`src/rtl/regfile_wb_queue.sv`:
```
// regfile_wb_queue: writeback FIFO in front of the register file, with pending-write lookup.
// Optional macro WB_BYPASS_EN: forward the youngest pending value instead of raising hazard.
module regfile_wb_queue #(
    parameter int DATA_W = 4,
    parameter int ADDR_W = 2,
    parameter int DEPTH  = 4
) (
    input  logic              clk,
    input  logic              rst,
    input  logic              in_valid,
    output logic              in_ready,
    input  logic [ADDR_W-1:0] in_addr,
    input  logic [DATA_W-1:0] in_data,
    input  logic              drain_en,
    output logic              rf_we,
    output logic [ADDR_W-1:0] rf_wr_addr,
    output logic [DATA_W-1:0] rf_wr_data,
    input  logic [ADDR_W-1:0] lk_addr1,
    input  logic [ADDR_W-1:0] lk_addr2,
    output logic              lk_hit1,
    output logic              lk_hit2,
    output logic [DATA_W-1:0] lk_data1,
    output logic [DATA_W-1:0] lk_data2,
    output logic              hazard,
    output logic [ADDR_W:0]   count,
    output logic              empty
);
    localparam int PW = $clog2(DEPTH);
    localparam int CW = ADDR_W + 1;

    logic [ADDR_W-1:0] addr_q [DEPTH];
    logic [DATA_W-1:0] data_q [DEPTH];
    logic [PW-1:0]     wp_q, wp_d, rp_q, rp_d, idx;
    logic [CW-1:0]     count_q, count_d;
    logic              push;
`ifdef WB_BYPASS_EN
    logic [DATA_W-1:0] byp1, byp2;
`endif

    always_comb begin
        empty      = count_q == '0;
        rf_we      = !empty && drain_en;
        rf_wr_addr = addr_q[rp_q];
        rf_wr_data = data_q[rp_q];
        in_ready   = (count_q < CW'(DEPTH)) || rf_we;
        push       = in_valid && in_ready;
        wp_d       = wp_q + PW'(push);
        rp_d       = rp_q + PW'(rf_we);
        count_d    = count_q + CW'(push) - CW'(rf_we);
        count      = count_q;
    end

    // Scan oldest to youngest so the youngest match overwrites earlier ones.
    always_comb begin
        lk_hit1 = 1'b0;
        lk_hit2 = 1'b0;
        idx     = rp_q;
`ifdef WB_BYPASS_EN
        byp1    = '0;
        byp2    = '0;
`endif
        for (int k = 0; k < DEPTH; k++) begin
            idx = rp_q + PW'(k);
            if (CW'(k) < count_q) begin
                if (addr_q[idx] == lk_addr1) begin
                    lk_hit1 = 1'b1;
`ifdef WB_BYPASS_EN
                    byp1    = data_q[idx];
`endif
                end
                if (addr_q[idx] == lk_addr2) begin
                    lk_hit2 = 1'b1;
`ifdef WB_BYPASS_EN
                    byp2    = data_q[idx];
`endif
                end
            end
        end
    end

`ifdef WB_BYPASS_EN
    assign lk_data1 = byp1;
    assign lk_data2 = byp2;
    assign hazard   = 1'b0;
`else
    assign lk_data1 = '0;
    assign lk_data2 = '0;
    assign hazard   = lk_hit1 | lk_hit2;
`endif

    always_ff @(posedge clk or posedge rst) begin
        if (rst) begin
            wp_q    <= '0;
            rp_q    <= '0;
            count_q <= '0;
        end else begin
            wp_q    <= wp_d;
            rp_q    <= rp_d;
            count_q <= count_d;
        end
    end

    // Entry storage needs no reset; occupancy alone marks entries valid.
    always_ff @(posedge clk) begin
        if (push) begin
            addr_q[wp_q] <= in_addr;
            data_q[wp_q] <= in_data;
        end
    end
endmodule

```
`config.mk`:
```
export PLATFORM = asap7
export DESIGN_NAME = regfile_wb_queue
export DESIGN_NICKNAME = d
export VERILOG_FILES = /design/src/rtl/regfile_wb_queue.sv
export SDC_FILE = /design/constraint.sdc
export NUM_CORES = 1
export LEC_CHECK = 0
export BUFFER_PORTS_ARGS = -buffer_cell BUFx2_ASAP7_75t_R
export CAP_MARGIN = 20
export CORE_MARGIN = 1.2
export CORE_UTILIZATION = 57
export CORNER = TC
export CTS_CLUSTER_SIZE = 24
export DETAILED_ROUTE_END_ITERATION = 8
export PLACE_DENSITY = 0.82
export SETUP_SLACK_MARGIN = 40.0
export SYNTH_ARGS = -nofsm -noshare
export SYNTH_HDL_FRONTEND = slang
export SYNTH_SLANG_ARGS = --single-unit
```
`constraint.sdc`:
```
# times in ps, capacitances in fF
create_clock -name clk -period 440 [get_ports clk]
set_clock_uncertainty 10 [all_clocks]
set_input_delay 88 -clock clk [delete_from_list [all_inputs] [get_ports clk]]
set_output_delay 88 -clock clk [all_outputs]
set_load 2 [all_outputs]
```
`asap7_excerpts/config.mk`:
```
# From asap7/config.mk (excerpt)
# A value set with ?= is a default, which the design's own settings replace.
export DONT_USE_CELLS          = *x1p*_ASAP7* *xp*_ASAP7*
export DONT_USE_CELLS          += SDF* ICG*
export IO_PLACER_H             ?= M4
export IO_PLACER_V             ?= M5
export MIN_ROUTING_LAYER       ?= M2
export MIN_CLK_ROUTING_LAYER   ?= M4
export MAX_ROUTING_LAYER       ?= M7
```
`asap7_excerpts/tech.lef`:
```
# From asap7/lef/asap7_tech_1x_201209.lef (excerpt)
LAYER M2
  TYPE ROUTING ;
  DIRECTION HORIZONTAL ;
  WIDTH 0.018 ;
  PITCH 0.045 0.036 ;
END M2
LAYER M3
  TYPE ROUTING ;
  DIRECTION VERTICAL ;
  PITCH 0.036 ;
  WIDTH 0.018 ;
END M3
LAYER M4
  TYPE ROUTING ;
  DIRECTION HORIZONTAL ;
  PITCH 0.048 ;
  WIDTH 0.024 ;
END M4
LAYER M5
  TYPE ROUTING ;
  DIRECTION VERTICAL ;
  PITCH 0.048 ;
  WIDTH 0.024 ;
END M5
LAYER M6
  TYPE ROUTING ;
  DIRECTION HORIZONTAL ;
  PITCH 0.064 ;
  WIDTH 0.032 ;
END M6
LAYER M7
  TYPE ROUTING ;
  DIRECTION VERTICAL ;
  PITCH 0.064 ;
  WIDTH 0.032 ;
  TYPE ROUTING ;
  DIRECTION VERTICAL ;
END M7
# From asap7/lef/asap7sc7p5t_28_R_1x_220121a.lef (excerpt)
SITE asap7sc7p5t
  CLASS CORE ;
  SIZE 0.054 BY 0.270 ;
END asap7sc7p5t
```
`asap7_excerpts/setRC.tcl`:
```
# From asap7/setRC.tcl (excerpt)
# kohm/um and fF/um, for estimates until the routed wires are extracted.
set_layer_rc -layer M2 -resistance 4.62311E-02 -capacitance 1.84542E-01
set_layer_rc -layer M3 -resistance 3.63251E-02 -capacitance 1.53955E-01
set_layer_rc -layer M4 -resistance 2.03083E-02 -capacitance 1.89434E-01
set_layer_rc -layer M5 -resistance 1.93005E-02 -capacitance 1.71593E-01
set_layer_rc -layer M6 -resistance 1.18619E-02 -capacitance 1.76146E-01
set_layer_rc -layer M7 -resistance 1.25311E-02 -capacitance 1.47030E-01
set_wire_rc -signal -resistance 3.23151E-02 -capacitance 1.73323E-01
set_wire_rc -clock -resistance 5.13971E-02 -capacitance 1.44549E-01
```
`asap7_excerpts/cells.lib`:
```
/* Parts of the Liberty data used for synthesis and timing (excerpt, values as in the source).
   Cells: for some kinds of gate, the type with the most instances after synthesis of run 1. It also
   covers part of the worst setup path after synthesis of run 1. Delay tables are given for some
   arcs of that path, cut to the rows and columns near its slews and loads. Of an arc's conditions,
   only those that set its delay on the path are kept. Units and nominal conditions, the same in
   each file, are given once. Other cells, attributes and tables are omitted. */
/* asap7/lib/NLDM/asap7sc7p5t_AO_RVT_TT_nldm_211120.lib.gz */
library (asap7sc7p5t_AO_RVT_TT_nldm_211120) {
  delay_model : table_lookup;
  capacitive_load_unit (1,ff);
  leakage_power_unit : "1pW";
  time_unit : "1ps";
  voltage_unit : "1V";
  nom_temperature : 25;
  nom_voltage : 0.7;
  operating_conditions (PVT_0P7V_25C) {
    process : 1;
    temperature : 25;
    voltage : 0.7;
  }
  lu_table_template (delay_template_7x7_x1) {
    variable_1 : input_net_transition;
    variable_2 : total_output_net_capacitance;
  }
  cell (AO21x1_ASAP7_75t_R) {
    area : 0.08748;
    leakage_power () {
      value : 121.333;
    }
    pin (Y) {
      direction : output;
      function : "(A1 * A2) + (B)";
      max_capacitance : 46.08;
      timing () {
        related_pin : "A2";
        timing_sense : positive_unate;
        timing_type : combinational;
        cell_rise (delay_template_7x7_x1) {
          index_1 ("10, 20, 40");
          index_2 ("1.44, 2.88");
          values ( \
            "21.6238, 27.6304", \
            "24.5057, 30.5382", \
            "28.6033, 34.7902" \
          );
        }
      }
    }
    pin (A1) {
      direction : input;
      capacitance : 0.556025;
    }
    pin (A2) {
      direction : input;
      capacitance : 0.57002;
    }
    pin (B) {
      direction : input;
      capacitance : 0.570737;
    }
  }
}
/* asap7/lib/NLDM/asap7sc7p5t_INVBUF_RVT_TT_nldm_220122.lib.gz */
library (asap7sc7p5t_INVBUF_RVT_TT_nldm_211120) {
  lu_table_template (delay_template_7x7_x1) {
    variable_1 : input_net_transition;
    variable_2 : total_output_net_capacitance;
  }
  cell (BUFx12f_ASAP7_75t_R) {
    area : 0.26244;
    pin (Y) {
      direction : output;
      function : "A";
      max_capacitance : 368.64;
      timing () {
        related_pin : "A";
        timing_sense : positive_unate;
        timing_type : combinational;
        cell_fall (delay_template_7x7_x1) {
          index_1 ("10, 20");
          index_2 ("5.76, 11.52");
          values ( \
            "18.1214, 20.4883", \
            "21.6225, 23.9807" \
          );
        }
      }
    }
    pin (A) {
      direction : input;
      capacitance : 2.34288;
    }
  }
  cell (INVx1_ASAP7_75t_R) {
    area : 0.04374;
    leakage_power () {
      value : 51.1588;
    }
    pin (Y) {
      direction : output;
      function : "!A";
      max_capacitance : 46.08;
    }
    pin (A) {
      direction : input;
      capacitance : 0.619928;
    }
  }
}
/* asap7/lib/NLDM/asap7sc7p5t_OA_RVT_TT_nldm_211120.lib.gz */
library (asap7sc7p5t_OA_RVT_TT_nldm_211120) {
  cell (OA211x2_ASAP7_75t_R) {
    area : 0.11664;
    leakage_power () {
      value : 158.446;
    }
    pin (Y) {
      direction : output;
      function : "(A1 * B * C) + (A2 * B * C)";
      max_capacitance : 92.16;
    }
    pin (A1) {
      direction : input;
      capacitance : 0.488092;
    }
    pin (A2) {
      direction : input;
      capacitance : 0.516908;
    }
    pin (B) {
      direction : input;
      capacitance : 0.393812;
    }
    pin (C) {
      direction : input;
      capacitance : 0.404454;
    }
  }
}
/* asap7/lib/NLDM/asap7sc7p5t_SEQ_RVT_TT_nldm_220123.lib */
library (asap7sc7p5t_SEQ_RVT_TT_nldm_220123) {
  cell (DFFHQNx1_ASAP7_75t_R) {
    area : 0.2916;
    leakage_power () {
      value : 229.737;
    }
    pin (QN) {
      direction : output;
      function : "IQN";
      max_capacitance : 46.08;
    }
    pin (CLK) {
      direction : input;
      capacitance : 0.474736;
    }
    pin (D) {
      direction : input;
      capacitance : 0.558822;
    }
    ff (IQN,IQNN) {
      clocked_on : "CLK";
      next_state : "!D";
    }
  }
}
/* asap7/lib/NLDM/asap7sc7p5t_SIMPLE_RVT_TT_nldm_211120.lib.gz */
library (asap7sc7p5t_SIMPLE_RVT_TT_nldm_211120) {
  lu_table_template (delay_template_7x7_x1) {
    variable_1 : input_net_transition;
    variable_2 : total_output_net_capacitance;
  }
  cell (NOR2x1_ASAP7_75t_R) {
    area : 0.08748;
    leakage_power () {
      value : 82.0628;
    }
    pin (Y) {
      direction : output;
      function : "(!A * !B)";
      max_capacitance : 46.08;
    }
    pin (A) {
      direction : input;
      capacitance : 1.00136;
    }
    pin (B) {
      direction : input;
      capacitance : 1.01718;
    }
  }
  cell (OR4x1_ASAP7_75t_R) {
    area : 0.10206;
    pin (Y) {
      direction : output;
      function : "(A) + (B) + (C) + (D)";
      max_capacitance : 46.08;
      timing () {
        related_pin : "D";
        timing_sense : positive_unate;
        timing_type : combinational;
        cell_fall (delay_template_7x7_x1) {
          index_1 ("5, 10, 20, 40");
          index_2 ("0.72, 1.44, 2.88, 5.76");
          values ( \
            "36.674, 40.7448, 47.3437, 58.3922", \
            "37.6846, 41.7428, 48.3407, 59.393", \
            "39.549, 43.6281, 50.2253, 61.2706", \
            "42.9612, 47.0284, 53.5922, 64.6341" \
          );
        }
      }
    }
    pin (A) {
      direction : input;
      capacitance : 0.596175;
    }
    pin (B) {
      direction : input;
      capacitance : 0.551855;
    }
    pin (C) {
      direction : input;
      capacitance : 0.547777;
    }
    pin (D) {
      direction : input;
      capacitance : 0.567232;
    }
  }
  cell (XNOR2x2_ASAP7_75t_R) {
    area : 0.16038;
    pin (Y) {
      direction : output;
      function : "(A * B) + (!A * !B)";
      max_capacitance : 92.16;
      timing () {
        related_pin : "B";
        timing_sense : negative_unate;
        timing_type : combinational;
        when : "!A";
        cell_fall (delay_template_7x7_x1) {
          index_1 ("10, 20, 40, 80");
          index_2 ("1.44, 2.88");
          values ( \
            "35.6131, 39.2336", \
            "38.2382, 41.883", \
            "42.1618, 45.8018", \
            "47.7911, 51.4048" \
          );
        }
      }
    }
    pin (A) {
      direction : input;
      capacitance : 0.972655;
    }
    pin (B) {
      direction : input;
      capacitance : 0.940348;
    }
  }
}
```
After elaboration in Yosys (flattened, before gate mapping)
Memory sizes are Yosys's and may differ from the RTL's.
Cells that the tools add are included.
{"block": "totals", "mem_bits_ro": 0, "ramBits": 24, "wordCells": 49, "regBits": 7, "memories": 2, "inputBits": 14, "latch_bits": 0}
{"name": "data_q", "words": 4, "word_bits": 4, "rd": 1, "rd_clocked_by_memory_dff": 0, "write_ports": 1, "line_no": "32", "rtl": "logic [DATA_W-1:0] data_q [DEPTH];"}
{"name": "addr_q", "words": 4, "word_bits": 2, "rd": 4, "rd_clocked_by_memory_dff": 0, "write_ports": 1, "line_no": "31", "rtl": "logic [ADDR_W-1:0] addr_q [DEPTH];"}
{"block": "classes", "n_addsub": 7, "bitwise": 1, "n_reduce_logical": 5, "div_mod_pow": 0, "muxes": 18, "magnitude_cmp": 5, "n_mul": 0, "eq_ne": 8, "shifts": 0}
{"cell": "two-way mux 1 bit", "count": 18}
{"cell": "equality test 2 bit", "count": 8}
{"cell": "< comparator 1 x 3 -> 1 bit, first input constant", "count": 2}
{"cell": "< comparator 2 x 3 -> 1 bit, first input constant", "count": 2}
{"cell": "adder 2 x 1 -> 2 bit", "count": 2}
{"cell": "adder 2 bit, second input constant", "count": 2}
{"cell": "adder 3 x 1 -> 3 bit", "count": 1}
{"cell": "zero test 3 bit", "count": 1}
{"cell": "< comparator 3 bit, second input constant", "count": 1}
{"cell": "subtractor 3 x 1 -> 3 bit", "count": 1}
{"cell": "adder 2 x 1 -> 2 bit, second input constant", "count": 1}
{"cell": "logical AND 1 bit", "count": 2}
{"cell": "zero test 1 bit", "count": 1}
{"cell": "logical OR 1 bit", "count": 1}
{"cell": "bitwise OR 1 bit", "count": 1}

Depth between registers and ports, before layout
Gate-level depths: netlist of run 1.
An unclocked memory read counts as a cell.
{"block": "logic_depth", "depth_word": 11, "mapped_depth": 8, "ltp_nobuf": 6}

Worst setup path after synthesis of run 1
No wires, ideal clock.
{"block": "synth_timing", "path_kind": "register to output", "start": "register rp_q[0]", "end": "output port hazard", "slack_ps": 67.9, "stages_incl_launch_ff": 9, "n_path_buf": 2, "t_required_ps": 342.0, "arrival_ps": 274.1, "cell_sequence": "DFFASRHQNx1 BUFx6f BUFx12f AND2x2 AOI21x1 AO21x1 XNOR2x2 AO32x1 OR4x1"}
{"block": "synth_via", "elab_chain_len": 11}
{"element": "start, declared", "line_no": "33", "rtl": "logic [PW-1:0] wp_q, wp_d, rp_q, rp_d, idx;"}
{"element": "start signal, assigned", "line_no": "98", "rtl": "rp_q <= rp_d;"}
{"element": "memory (4 x 2 bit) (*)"}
{"element": "equality test 2 bit (on tied branches)", "line_no": "65, 71"}
{"element": "two-way mux 1 bit (on tied branches)", "line_no": "65, 71"}
{"element": "two-way mux 1 bit", "line_no": "64", "rtl": "if (CW'(k) < count_q) begin"}
{"element": "two-way mux 1 bit (on tied branches)", "line_no": "65, 71"}
{"element": "two-way mux 1 bit", "line_no": "64"}
{"element": "two-way mux 1 bit (on tied branches)", "line_no": "65, 71"}
{"element": "two-way mux 1 bit", "line_no": "64"}
{"element": "two-way mux 1 bit (on tied branches)", "line_no": "65, 71"}
{"element": "two-way mux 1 bit", "line_no": "64"}
{"element": "bitwise OR 1 bit (*)", "line_no": "88", "rtl": "assign hazard = lk_hit1 | lk_hit2;"}
{"element": "end, declared", "line_no": "24", "rtl": "output logic hazard,"}
Mark *: on every way between the ends. The rest lies on a longest branch, timed or not.

Worst setup path after layout of run 1
Same ends and word-level chain as after synthesis.

Cells and area after synthesis of run 1, for the excerpt's cell types
{"cell": "AO21x1", "count": 34, "area_um2": 2.974}
{"cell": "DFFHQNx1", "count": 24, "area_um2": 6.998}
{"cell": "NOR2x1", "count": 24, "area_um2": 2.100}
{"cell": "INVx1", "count": 20, "area_um2": 0.875}
{"cell": "OA211x2", "count": 15, "area_um2": 1.750}
{"cell": "XNOR2x2", "count": 9, "area_um2": 1.443}
{"cell": "BUFx12f", "count": 1, "area_um2": 0.262}
{"cell": "OR4x1", "count": 1, "area_um2": 0.102}
{"cell": "types not in the excerpt (21)", "count": 105, "area_um2": 12.466}
{"cell": "all cells", "count": 233, "area_um2": 28.970}

Worst setup path after synthesis of run 1, arc by arc
No wires, ideal clock.
{"block": "synth_launch", "path_kind": "register to output", "launch_clock_arrival_ps": 0.0}
{"cell": "DFFASRHQNx1", "arc": "CLK -> QN", "edge_in_out": "rise -> fall", "input_transition_ps": 0.0, "load_fF": 1.20, "arc_delay_ps": 54.5}
{"cell": "BUFx6f", "arc": "A -> Y", "edge_in_out": "fall -> fall", "input_transition_ps": 25.6, "load_fF": 7.09, "arc_delay_ps": 26.1}
{"cell": "BUFx12f", "arc": "A -> Y", "edge_in_out": "fall -> fall", "input_transition_ps": 13.1, "load_fF": 7.07, "arc_delay_ps": 19.8}
{"cell": "AND2x2", "arc": "B -> Y", "edge_in_out": "fall -> fall", "input_transition_ps": 9.4, "load_fF": 1.13, "arc_delay_ps": 19.8}
{"cell": "AOI21x1", "arc": "B -> Y", "edge_in_out": "fall -> rise", "input_transition_ps": 9.5, "load_fF": 1.53, "arc_delay_ps": 14.9}
{"cell": "AO21x1", "arc": "A2 -> Y", "edge_in_out": "rise -> rise", "input_transition_ps": 23.5, "load_fF": 1.88, "arc_delay_ps": 27.1}
{"cell": "XNOR2x2", "arc": "B -> Y", "edge_in_out": "rise -> fall", "input_transition_ps": 20.9, "load_fF": 0.44, "arc_delay_ps": 35.9}
{"cell": "AO32x1", "arc": "B1 -> Y", "edge_in_out": "fall -> fall", "input_transition_ps": 8.6, "load_fF": 1.09, "arc_delay_ps": 30.9}
{"cell": "OR4x1", "arc": "D -> Y", "edge_in_out": "fall -> fall", "input_transition_ps": 14.3, "load_fF": 2.00, "arc_delay_ps": 45.1}
{"block": "synth_capture", "arrival_ps": 274.1, "t_required_ps": 342.0, "slack_ps": 67.9}

==> results by group, run 1 <==
Placed design
  • DP Worst Slack: 24.9 ps
  • IO Port Bufs: 28
  • Post-detailed-placement half-perimeter wirelength: 363 um
  • Routability Congestion: 0.569
  • Area after DPL: 31.4 um^2

Clock network
  • Clock transition at path regs: 31 ps
  • TritonCTS clock tree: built
  • Clock buffer count from CTS: 5
  • TritonCTS sink count: 31
  • Root buffer cell: BUFx2
  • Maximum level of the CTS H-tree: 2
  • Skew-Pair Late Insertion Delay: 51 ps
  • Number of buffers between clock root and the deepest sink: 2

Yosys
  • Number of different library cells in the post-synthesis netlist: 29
  • Number of synthesized register bits: 31
  • Share of Yosys cell area claimed by the top area cell type: 0.242
  • Largest area contributor in the netlist: DFFHQNx1
  • Summed instance area of the synthesized netlist: 29.0 um^2
  • Synthesized area per cell: 0.124 um^2
  • Warning count from the yosys run: 1
  • Leading cell types by total area after synthesis: DFFHQNx1 (24%), AO21x1 (10%), DFFASRHQNx1 (9.2%), NOR2x1 (7.2%), OA211x2 (6.0%)
  • Register area share after synthesis: 0.333
  • Mapped Cells: 233

Timing
  • Final Critical Period: 452 ps
  • Number of endpoints failing setup at the final stage: 1
  • Worst rel slew slack: 0.643
  • RSZ-0062 raised after global routing: yes
  • Final-report max-slew violation count: 0
  • Final critical-path share of the clock period: 1.03
  • Total count of hold-check failures in the final report: 0
  • Final worst hold slack: 30.8 ps
  • Worst Tran Pin Value: 114 ps
  • Worst setup margin: -11.8 ps
  • Max Clock Freq: 2.21 GHz

Critical path
  • Critical path start-end classification: reg -> out
  • Required time of the worst setup path: 342 ps
  • Crit-path cells: BUFx6f, AND2x2, AOI21x1, AO21x1, XNOR2x2, AO32x1, OR4x1, BUFx2
  • Crit path max fanout: 17
  • Critical path data arrival time: 354 ps
  • Cell class contributing the biggest share of worst-path delay: compound AO/OA/AOI/OAI gates
  • Cell with the largest stage delay on the worst path: DFFASRHQNx1
  • CP startpoint kind: flop
  • Category of the worst setup path capture point: output pin
  • Total buffers and inverters traversed by the critical path: 2
  • Crit-path max cell delay: 70 ps

Finish
  • Diodes inserted: 0
  • Area growth from synthesis to final layout: 11.8%
  • Ratio of cells with drive above 1 in the final layout: 0.347
  • Share of the core filled with cells: 0.678
  • Area used by sequential logic in the layout: 9.65 um^2
  • Most common cell after layout, fill and taps aside: BUFx2
  • Net count reported at finish: 279
  • Area of the multi-input gates: 16.4 um^2
  • Post-layout instance area: 32.4 um^2
  • Commonest cells after routing, fill and taps aside: BUFx2 (33), AO21x1 (32), NOR2x1 (24), DFFHQNx1 (24), INVx1 (19)
  • Fill cell count: 291

Floorplan
  • Initial core utilization: 0.607
  • Placement Rows: 25
  • Core Area: 47.7 um^2
  • Chip Height: 9.53 um
  • Chip Width: 9.53 um
  • Overall die area: 90.8 um^2
  • I/O Pins: 37

Routing
  • Detailed-route wire length per cell: 1.50 um
  • Overall routed net length: 473 um
  • Iteration-0 DRC Markers: 36
  • Pre-Repair DR Iteration Count: 3
  • Total DRC errors in the routed layout: 0
  • Via count of the routed design: 1966
  • Antenna Violating Nets Remaining: 0
  • Vias per inst: 6.24

Pwr
  • Portion of total power attributed to combinational logic: 0.635
  • Part of the power in registers: 0.287
  • Switching part of the total power: 0.388
  • Clock network power share: 0.078
  • Design Power: 0.699 mW
  • Areal power density over the cells: 21600 nW/um^2
  • LEAKAGE: 23.2 nW
  • Maximum vdd ir drop: 0.00386 V
  • Internal power: 0.428 mW
  • Total net switching power: 0.272 mW

Global route
  • Via count of the first global-routing pass: 1802
  • Overall fraction of global-route tracks in use: 0.0665
  • Maximum number of pins on one net before global-route repair: 18
  • Overflow after GRT: 0
  • Wire length of the first global-routing pass: 774 um

Status
  • Result of the run: finished with violations
  • Failing checks: negative setup slack

Min path
  • Type of the tightest min-delay check: in -> async

Flow run
  • Max_cap viols: 0
-- path summary, 6_finish.rpt --
path | startpoint | slack [ps] | end | cells after the start
max in group asynchronous | rst | 370 | rp_q[0]$_DFF_PP0_ | 2
min | rst | 31 | count[0]$_DFF_PP0_ | 2
max | rp_q[0]$_DFF_PP0_ | -12 | hazard | 8
min reg2reg | data_q[1][0]$_DFFE_PP_ | 57 | data_q[1][0]$_DFFE_PP_ | 2
max reg2reg | count[2]$_DFF_PP0_ | 161 | addr_q[1][1]$_DFFE_PP_ | 5
min in group clk | in_data[3] | 48 | data_q[3][3]$_DFFE_PP_ | 2
-- synthesized netlist by cell type --
cell,number
AO32x1,5
DFFASRHQNx1,7
AO21x1,34
AOI21x1,7
NAND2x1,15
OA211x2,15
INVx2,1
OAI21x1,5
NOR3x1,2
OA21x2,6
TIELOx1,1
XNOR2x1,3
OR3x1,5
MAJx2,1
NOR2x1,24
XOR2x2,4
INVx1,20
OR2x2,8
DFFHQNx1,24
TIEHIx1,1
XNOR2x2,9
OR4x1,1
FAx1,1
BUFx2,14
BUFx12f,1
BUFx3,4
BUFx6f,2
AND2x2,5
AND3x1,8
-- cells by family (layout without fill, tap and decap cells) --
| logic type | after synthesis | after routing | share of synthesized area |
|---|---|---|---|
| fa+ha+maj | 2 | 2 | 0.0116 |
| flops | 31 | 31 | 0.333 |
| compound gates | 72 | 72 | 0.253 |
| buf+inv | 42 | 61 | 0.0986 |
| xor+xnor | 16 | 16 | 0.0901 |
| simple gates | 68 | 68 | 0.211 |
| other cells | 2 | 15 | 0.00302 |
-- final cells by class --
type,count,area share
tie cells,15,0.0203
clock inverters,1,0.00225
multi-input cells,158,0.506
repair buffers,32,0.0774
flip-flops and latches,31,0.298
well taps,50,0.0450
inverters,21,0.0297
clock buffers,7,0.0212
-- metal layers --
layer,up-vias,track usage,wire length [um]
M7,-,0,0
M6,0,0,0
M5,0,0.0214,19
M4,22,0.0233,42
M3,101,0.137,229
M2,1034,0.140,181
M1,809,-,-
-- sequential cells by signal (all words and copies together) (netlist names) --
| name | cells |
|---|---|
| addr_q | 8 |
| count | 3 |
| data_q | 16 |
| rp_q | 2 |
| wp_q | 2 |
-- stage by stage --
step | TNS (ps) | instances
after detailed placement | 0 | 306
after global placement | 0 | 306
after CTS | -9.35 | 315
after floorplan | 0 | 246
after global routing | -33.4 | 315
final | -11.8 | 315
-- repair_timing --
| item | 4_1_cts | 5_1_grt |
|---|---|---|
| setup buffers | 1 | 0 |
| pin swaps | 1 | 0 |
| setup endpoints to repair | 3 | 3 |
| hold buffers | 0 | 0 |
| gates resized for setup | 5 | 0 |
| gates cloned | 0 | 0 |
-- power groups by stage --
stage	registers [mW]	logic, mW	clock network [mW]
detailed placement	0.206	0.437	0
floorplan	0.200	0.390	0
CTS	0.201	0.446	0.0551
global route	0.204	0.468	0.0570
global placement	0.205	0.433	0
finish	0.200	0.444	0.0547
No activity file was read; power rests on OpenSTA's default activity.
==> inputs of run 2 (changes only) <==
--- a/config.mk
+++ b/config.mk
@@ -8,11 +8,12 @@
 export BUFFER_PORTS_ARGS = -buffer_cell BUFx2_ASAP7_75t_R
 export CAP_MARGIN = 20
 export CORE_MARGIN = 1.2
-export CORE_UTILIZATION = 57
+export CORE_UTILIZATION = 61
 export CORNER = TC
 export CTS_CLUSTER_SIZE = 24
 export DETAILED_ROUTE_END_ITERATION = 8
-export PLACE_DENSITY = 0.82
+export HOLD_SLACK_MARGIN = 2.0
+export PLACE_DENSITY = 0.86
 export SETUP_SLACK_MARGIN = 40.0
 export SYNTH_ARGS = -nofsm -noshare
 export SYNTH_HDL_FRONTEND = slang
==> constraint.sdc (replaced) <==
# times in ps, capacitances in fF
create_clock -name clk -period 548 [get_ports clk]
set_clock_uncertainty 10 [all_clocks]
set_input_delay 109.6 -clock clk [delete_from_list [all_inputs] [get_ports clk]]
set_output_delay 109.6 -clock clk [all_outputs]
set_load 2 [all_outputs]
==> results by group, run 2 (same netlist as run 1, synthesis figures left out) <==
Routing
  • M2 routed wirelength after detailed routing: 183 um
  • Total DRC errors in the routed layout: 0
  • Antenna Violating Nets Remaining: 0
  • Pre-Repair DR Iteration Count: 2
  • Vias per inst: 6.22
  • Iteration-0 DRC Markers: 25
  • Total M4 wirelength after detailed routing: 34 um
  • DR WL M3: 231 um
  • Via count of the routed design: 1934
  • Overall routed net length: 471 um
  • Detailed-route wire length per cell: 1.51 um

Floorplan
  • Chip Width: 9.29 um
  • Placement Rows: 24
  • Core Area: 44.1 um^2
  • I/O Pins: 37
  • Overall die area: 86.3 um^2
  • Initial core utilization: 0.657
  • Chip Height: 9.29 um

Clock network
  • Root buffer cell: BUFx2
  • Number of buffers between clock root and the deepest sink: 2
  • Maximum level of the CTS H-tree: 2
  • Post-CTS setup buffer count: 0
  • TritonCTS sink count: 31
  • Clock buffer count from CTS: 5
  • TritonCTS clock tree: built
  • Clock transition at path regs: 31 ps
  • Skew-Pair Late Insertion Delay: 51 ps

Finish
  • Most flop-heavy register: data_q
  • Number of flip-flops in the largest register: 16
  • Net count reported at finish: 277
  • Diodes inserted: 0
  • Ratio of cells with drive above 1 in the final layout: 0.335
  • Area growth from synthesis to final layout: 10.6%
  • Commonest cells after routing, fill and taps aside: AO21x1 (34), BUFx2 (34), NOR2x1 (24), DFFHQNx1 (24), INVx1 (19)

Critical path
  • Crit path max fanout: 34
  • Internal reg-to-reg setup slack: 268 ps
  • CP startpoint kind: flop
  • Category of the worst setup path capture point: output pin
  • Critical path data arrival time: 368 ps
  • Number of cell instances on the worst register-to-register path: 5
  • Required time of the worst setup path: 428 ps
  • End of the critical path: hazard
  • Critical path start-end classification: reg -> out
  • Reg-to-Reg End: data_q[1][2]$_DFFE_PP_
  • Reg-to-reg critical path startpoint: count[2]$_DFF_PP0_
  • Launching instance or port of the critical path: rp_q[0]$_DFF_PP0_

Placed design
  • IO Port Bufs: 28
  • Routability Congestion: 0.567
  • Post-detailed-placement half-perimeter wirelength: 356 um
  • DP Worst Slack: 104 ps

Global route
  • Overall fraction of global-route tracks in use: 0.0690
  • Overflow after GRT: 0
  • Maximum number of pins on one net before global-route repair: 35
  • Via count of the first global-routing pass: 1843
  • Wire length of the first global-routing pass: 780 um

Pwr
  • Total net switching power: 0.215 mW
  • Part of the power in registers: 0.289
  • Switching part of the total power: 0.388
  • Areal power density over the cells: 17300 nW/um^2
  • Portion of total power attributed to combinational logic: 0.631
  • LEAKAGE: 22.7 nW
  • Maximum vdd ir drop: 0.00310 V
  • Clock network power share: 0.080
  • Internal power: 0.339 mW

Timing
  • Final-report max-slew violation count: 0
  • Final critical-path share of the clock period: 0.890
  • Number of endpoints failing setup at the final stage: 0
  • Final Critical Period: 488 ps
  • Worst setup margin: 60.1 ps
  • Worst rel slew slack: 0.634
  • Worst Tran Pin Value: 117 ps
  • RSZ-0062 raised after global routing: no
  • Max Clock Freq: 2.05 GHz
  • Total count of hold-check failures in the final report: 0
  • Total Negative Setup Slacks: 0 ps

Status
  • Result of the run: completed

Min path
  • Type of the tightest min-delay check: in -> async

Flow run
  • Max_cap viols: 0
run 2: cell type report:
type / instances / area (um^2)
clock buffers: 8 / 0.758
fillers: 257 / 12.1
inverters: 21 / 0.948
multi-input cells: 158 / 16.4
flip-flops and latches: 31 / 9.65
well taps: 48 / 1.40
tie cells: 15 / 0.656
repair buffers: 30 / 2.25
run 2: worst min-delay path by stage:
stage                                      start                endpoint  slack [ps]
final                                        rst       wp_q[0]$_DFF_PP0_          53
after global routing                         rst       wp_q[0]$_DFF_PP0_          52
after CTS                                    rst       wp_q[0]$_DFF_PP0_          53
after detailed placement  data_q[1][0]$_DFFE_PP_  data_q[1][0]$_DFFE_PP_          59
after global placement    data_q[1][0]$_DFFE_PP_  data_q[1][0]$_DFFE_PP_          58
after floorplan           data_q[1][0]$_DFFE_PP_  data_q[1][0]$_DFFE_PP_          56
run 2: repair_timing:
item                                    4_1_cts  5_1_grt
endpoints found under the setup margin        0        1
hold buffers                                  0        0
gates resized for setup                       0        4
run 2: power by group through the flow:
stage	Combinational (mW)	Clock [mW]	Sequential, mW
finish	0.350	0.0441	0.160
global route	0.369	0.0463	0.163
CTS	0.351	0.0442	0.160
detailed placement	0.350	0	0.163
global placement	0.346	0	0.163
floorplan	0.313	0	0.161
run 2: metrics by stage:
stage	instance area, um^2	instances	power [mW]	utilization	hold slack (ps)
2_1_floorplan	29.5	246	0.474	-	55.8
3_3_place_gp	31.2	303	0.509	0.708	57.6
3_5_place_dp	31.2	303	0.513	0.708	59.0
4_1_cts	32.0	311	0.555	0.726	52.7
5_1_grt	32.0	311	0.578	0.727	51.5
6_report	32.0	311	0.554	0.727	53.0
run 2: metal layers:
metal  track usage  up-vias  share of wire
M5          0.0290        0          0.047
M2           0.148     1029           0.39
M3           0.137       79           0.49
M6               0        0              0
M7               0        -              0
M4          0.0219       19          0.072
M1               -      807              -
run 2: critical path: stages (launching register included):
cell and delay [ps]:
DFFASRHQNx1 58, BUFx5 42, INVx2 32, AOI21x1 22, AO21x1 29, XNOR2x2 37
AO32x1 32, OR4x1 38, BUFx2 23
==> inputs of run 3 (changes only) <==
--- a/config.mk
+++ b/config.mk
@@ -8,13 +8,14 @@
 export BUFFER_PORTS_ARGS = -buffer_cell BUFx2_ASAP7_75t_R
 export CAP_MARGIN = 20
 export CORE_MARGIN = 1.2
-export CORE_UTILIZATION = 61
+export CORE_UTILIZATION = 57
 export CORNER = TC
 export CTS_CLUSTER_SIZE = 24
 export DETAILED_ROUTE_END_ITERATION = 8
 export HOLD_SLACK_MARGIN = 2.0
-export PLACE_DENSITY = 0.86
+export PLACE_DENSITY = 0.82
 export SETUP_SLACK_MARGIN = 40.0
+export SKIP_CTS_REPAIR_TIMING = 1
 export SYNTH_ARGS = -nofsm -noshare
 export SYNTH_HDL_FRONTEND = slang
 export SYNTH_SLANG_ARGS = --single-unit
==> constraint.sdc (replaced) <==
# times in ps, capacitances in fF
create_clock -name clk -period 540 [get_ports clk]
set_clock_uncertainty 10 [all_clocks]
set_input_delay 108 -clock clk [delete_from_list [all_inputs] [get_ports clk]]
set_output_delay 108 -clock clk [all_outputs]
set_load 0.5 [all_outputs]
==> results by group, run 3 (same netlist as run 1, synthesis figures left out) <==
Pwr
  • Maximum vdd ir drop: 0.00311 V
  • Clock network power share: 0.081
  • Areal power density over the cells: 16900 nW/um^2
  • Total net switching power: 0.200 mW
  • Internal power: 0.343 mW
  • LEAKAGE: 22.7 nW
  • Switching part of the total power: 0.369
  • Part of the power in registers: 0.299
  • Portion of total power attributed to combinational logic: 0.620

Timing
  • RSZ-0062 raised after global routing: no
  • Max Clock Freq: 2.06 GHz
  • Worst rel slew slack: 0.648
  • Final critical-path share of the clock period: 0.897
  • Final Critical Period: 484 ps
  • Worst Tran Pin Value: 113 ps
  • Number of endpoints failing setup at the final stage: 0
  • Final-report max-slew violation count: 0
  • Total Negative Setup Slacks: 0 ps
  • Total count of hold-check failures in the final report: 0

Finish
  • Area of the multi-input gates: 16.4 um^2
  • Area used by sequential logic in the layout: 9.65 um^2
  • Net count reported at finish: 277
  • Share of the core filled with cells: 0.672
  • Fill cell count: 300
  • Ratio of cells with drive above 1 in the final layout: 0.331
  • Number of flip-flops in the largest register: 16
  • Area growth from synthesis to final layout: 10.7%
  • Commonest cells after routing, fill and taps aside: AO21x1 (34), BUFx2 (34), NOR2x1 (24), DFFHQNx1 (24), INVx1 (20)
  • Diodes inserted: 0
  • Post-layout instance area: 32.1 um^2
  • Most flop-heavy register: data_q

Clock network
  • Clock buffer count from CTS: 5
  • Maximum level of the CTS H-tree: 2
  • Clock transition at path regs: 30 ps
  • Root buffer cell: BUFx2
  • TritonCTS clock tree: built
  • Skew-Pair Late Insertion Delay: 51 ps
  • Number of buffers between clock root and the deepest sink: 2
  • TritonCTS sink count: 31

Routing
  • Overall routed net length: 475 um
  • Iteration-0 DRC Markers: 35
  • DR WL M3: 229 um
  • Antenna Violating Nets Remaining: 0
  • M2 routed wirelength after detailed routing: 177 um
  • Vias per inst: 6.30
  • Detailed-route wire length per cell: 1.52 um
  • Via count of the routed design: 1972
  • Pre-Repair DR Iteration Count: 2
  • Total DRC errors in the routed layout: 0
  • Total M4 wirelength after detailed routing: 45 um

Critical path
  • Launching instance or port of the critical path: rp_q[0]$_DFF_PP0_
  • Number of cell instances on the worst register-to-register path: 5
  • Category of the worst setup path capture point: output pin
  • Reg-to-reg critical path startpoint: count[2]$_DFF_PP0_
  • CP startpoint kind: flop
  • Critical path start-end classification: reg -> out
  • Crit path max fanout: 34
  • Internal reg-to-reg setup slack: 264 ps
  • Required time of the worst setup path: 422 ps
  • Reg-to-Reg End: data_q[2][2]$_DFFE_PP_
  • Critical path data arrival time: 366 ps

Floorplan
  • I/O Pins: 37
  • Placement Rows: 25
  • Chip Width: 9.53 um
  • Chip Height: 9.53 um
  • Overall die area: 90.8 um^2
  • Core Area: 47.7 um^2
  • Initial core utilization: 0.607

Placed design
  • Routability Congestion: 0.557
  • Post-detailed-placement half-perimeter wirelength: 366 um
  • Area after DPL: 31.3 um^2
  • IO Port Bufs: 28

Global route
  • Via count of the first global-routing pass: 1777
  • Overflow after GRT: 0
  • Maximum number of pins on one net before global-route repair: 35
  • Overall fraction of global-route tracks in use: 0.0662
  • Wire length of the first global-routing pass: 759 um

Flow run
  • Max_cap viols: 0

Min path
  • Type of the tightest min-delay check: in -> async

Status
  • Result of the run: completed
run 3: power by group through the flow:
stage,clock network [mW],registers [mW],logic [mW]
2_1_floorplan,0,0.163,0.299
3_3_place_gp,0,0.165,0.333
3_5_place_dp,0,0.166,0.337
4_1_cts,0.0443,0.163,0.338
5_1_grt,0.0465,0.165,0.355
6_report,0.0439,0.162,0.337
run 3: worst max path at each step:
stage          endpoint
6_report         hazard
3_5_place_dp     hazard
3_3_place_gp     hazard
5_1_grt          hazard
2_1_floorplan    hazard
4_1_cts          hazard
run 3: through the flow:
step,instances,power (mW),hold slack (ps),setup slack [ps]
detailed placement,305,0.503,57.6,101
CTS,313,0.545,49.9,43.2
finish,313,0.544,50.5,55.5
global placement,305,0.498,57.4,104
floorplan,246,0.462,55.8,156
global route,313,0.566,48.2,46.4
run 3: area by class of cell:
cell class,count,area share
clock buffer,8,0.0236
inverter,21,0.0291
multi-input combinational,158,0.510
sequential,31,0.301
tap,50,0.0455
tie,15,0.0205
timing repair buffer,30,0.0700
run 3: metal layers:
metal,track usage,vias up,share of wire
M7,0,-,0
M6,0,0,0
M5,0.0271,0,0.046
M4,0.0251,23,0.095
M3,0.132,94,0.48
M2,0.138,1048,0.37
M1,-,807,-
run 3: worst max-delay path: stages (launching register included):
cell         delay [ps]
DFFASRHQNx1          57
BUFx5                42
INVx2                32
AOI21x1              21
AO21x1               33
XNOR2x2              39
AO32x1               32
OR4x1                34
BUFx2                20
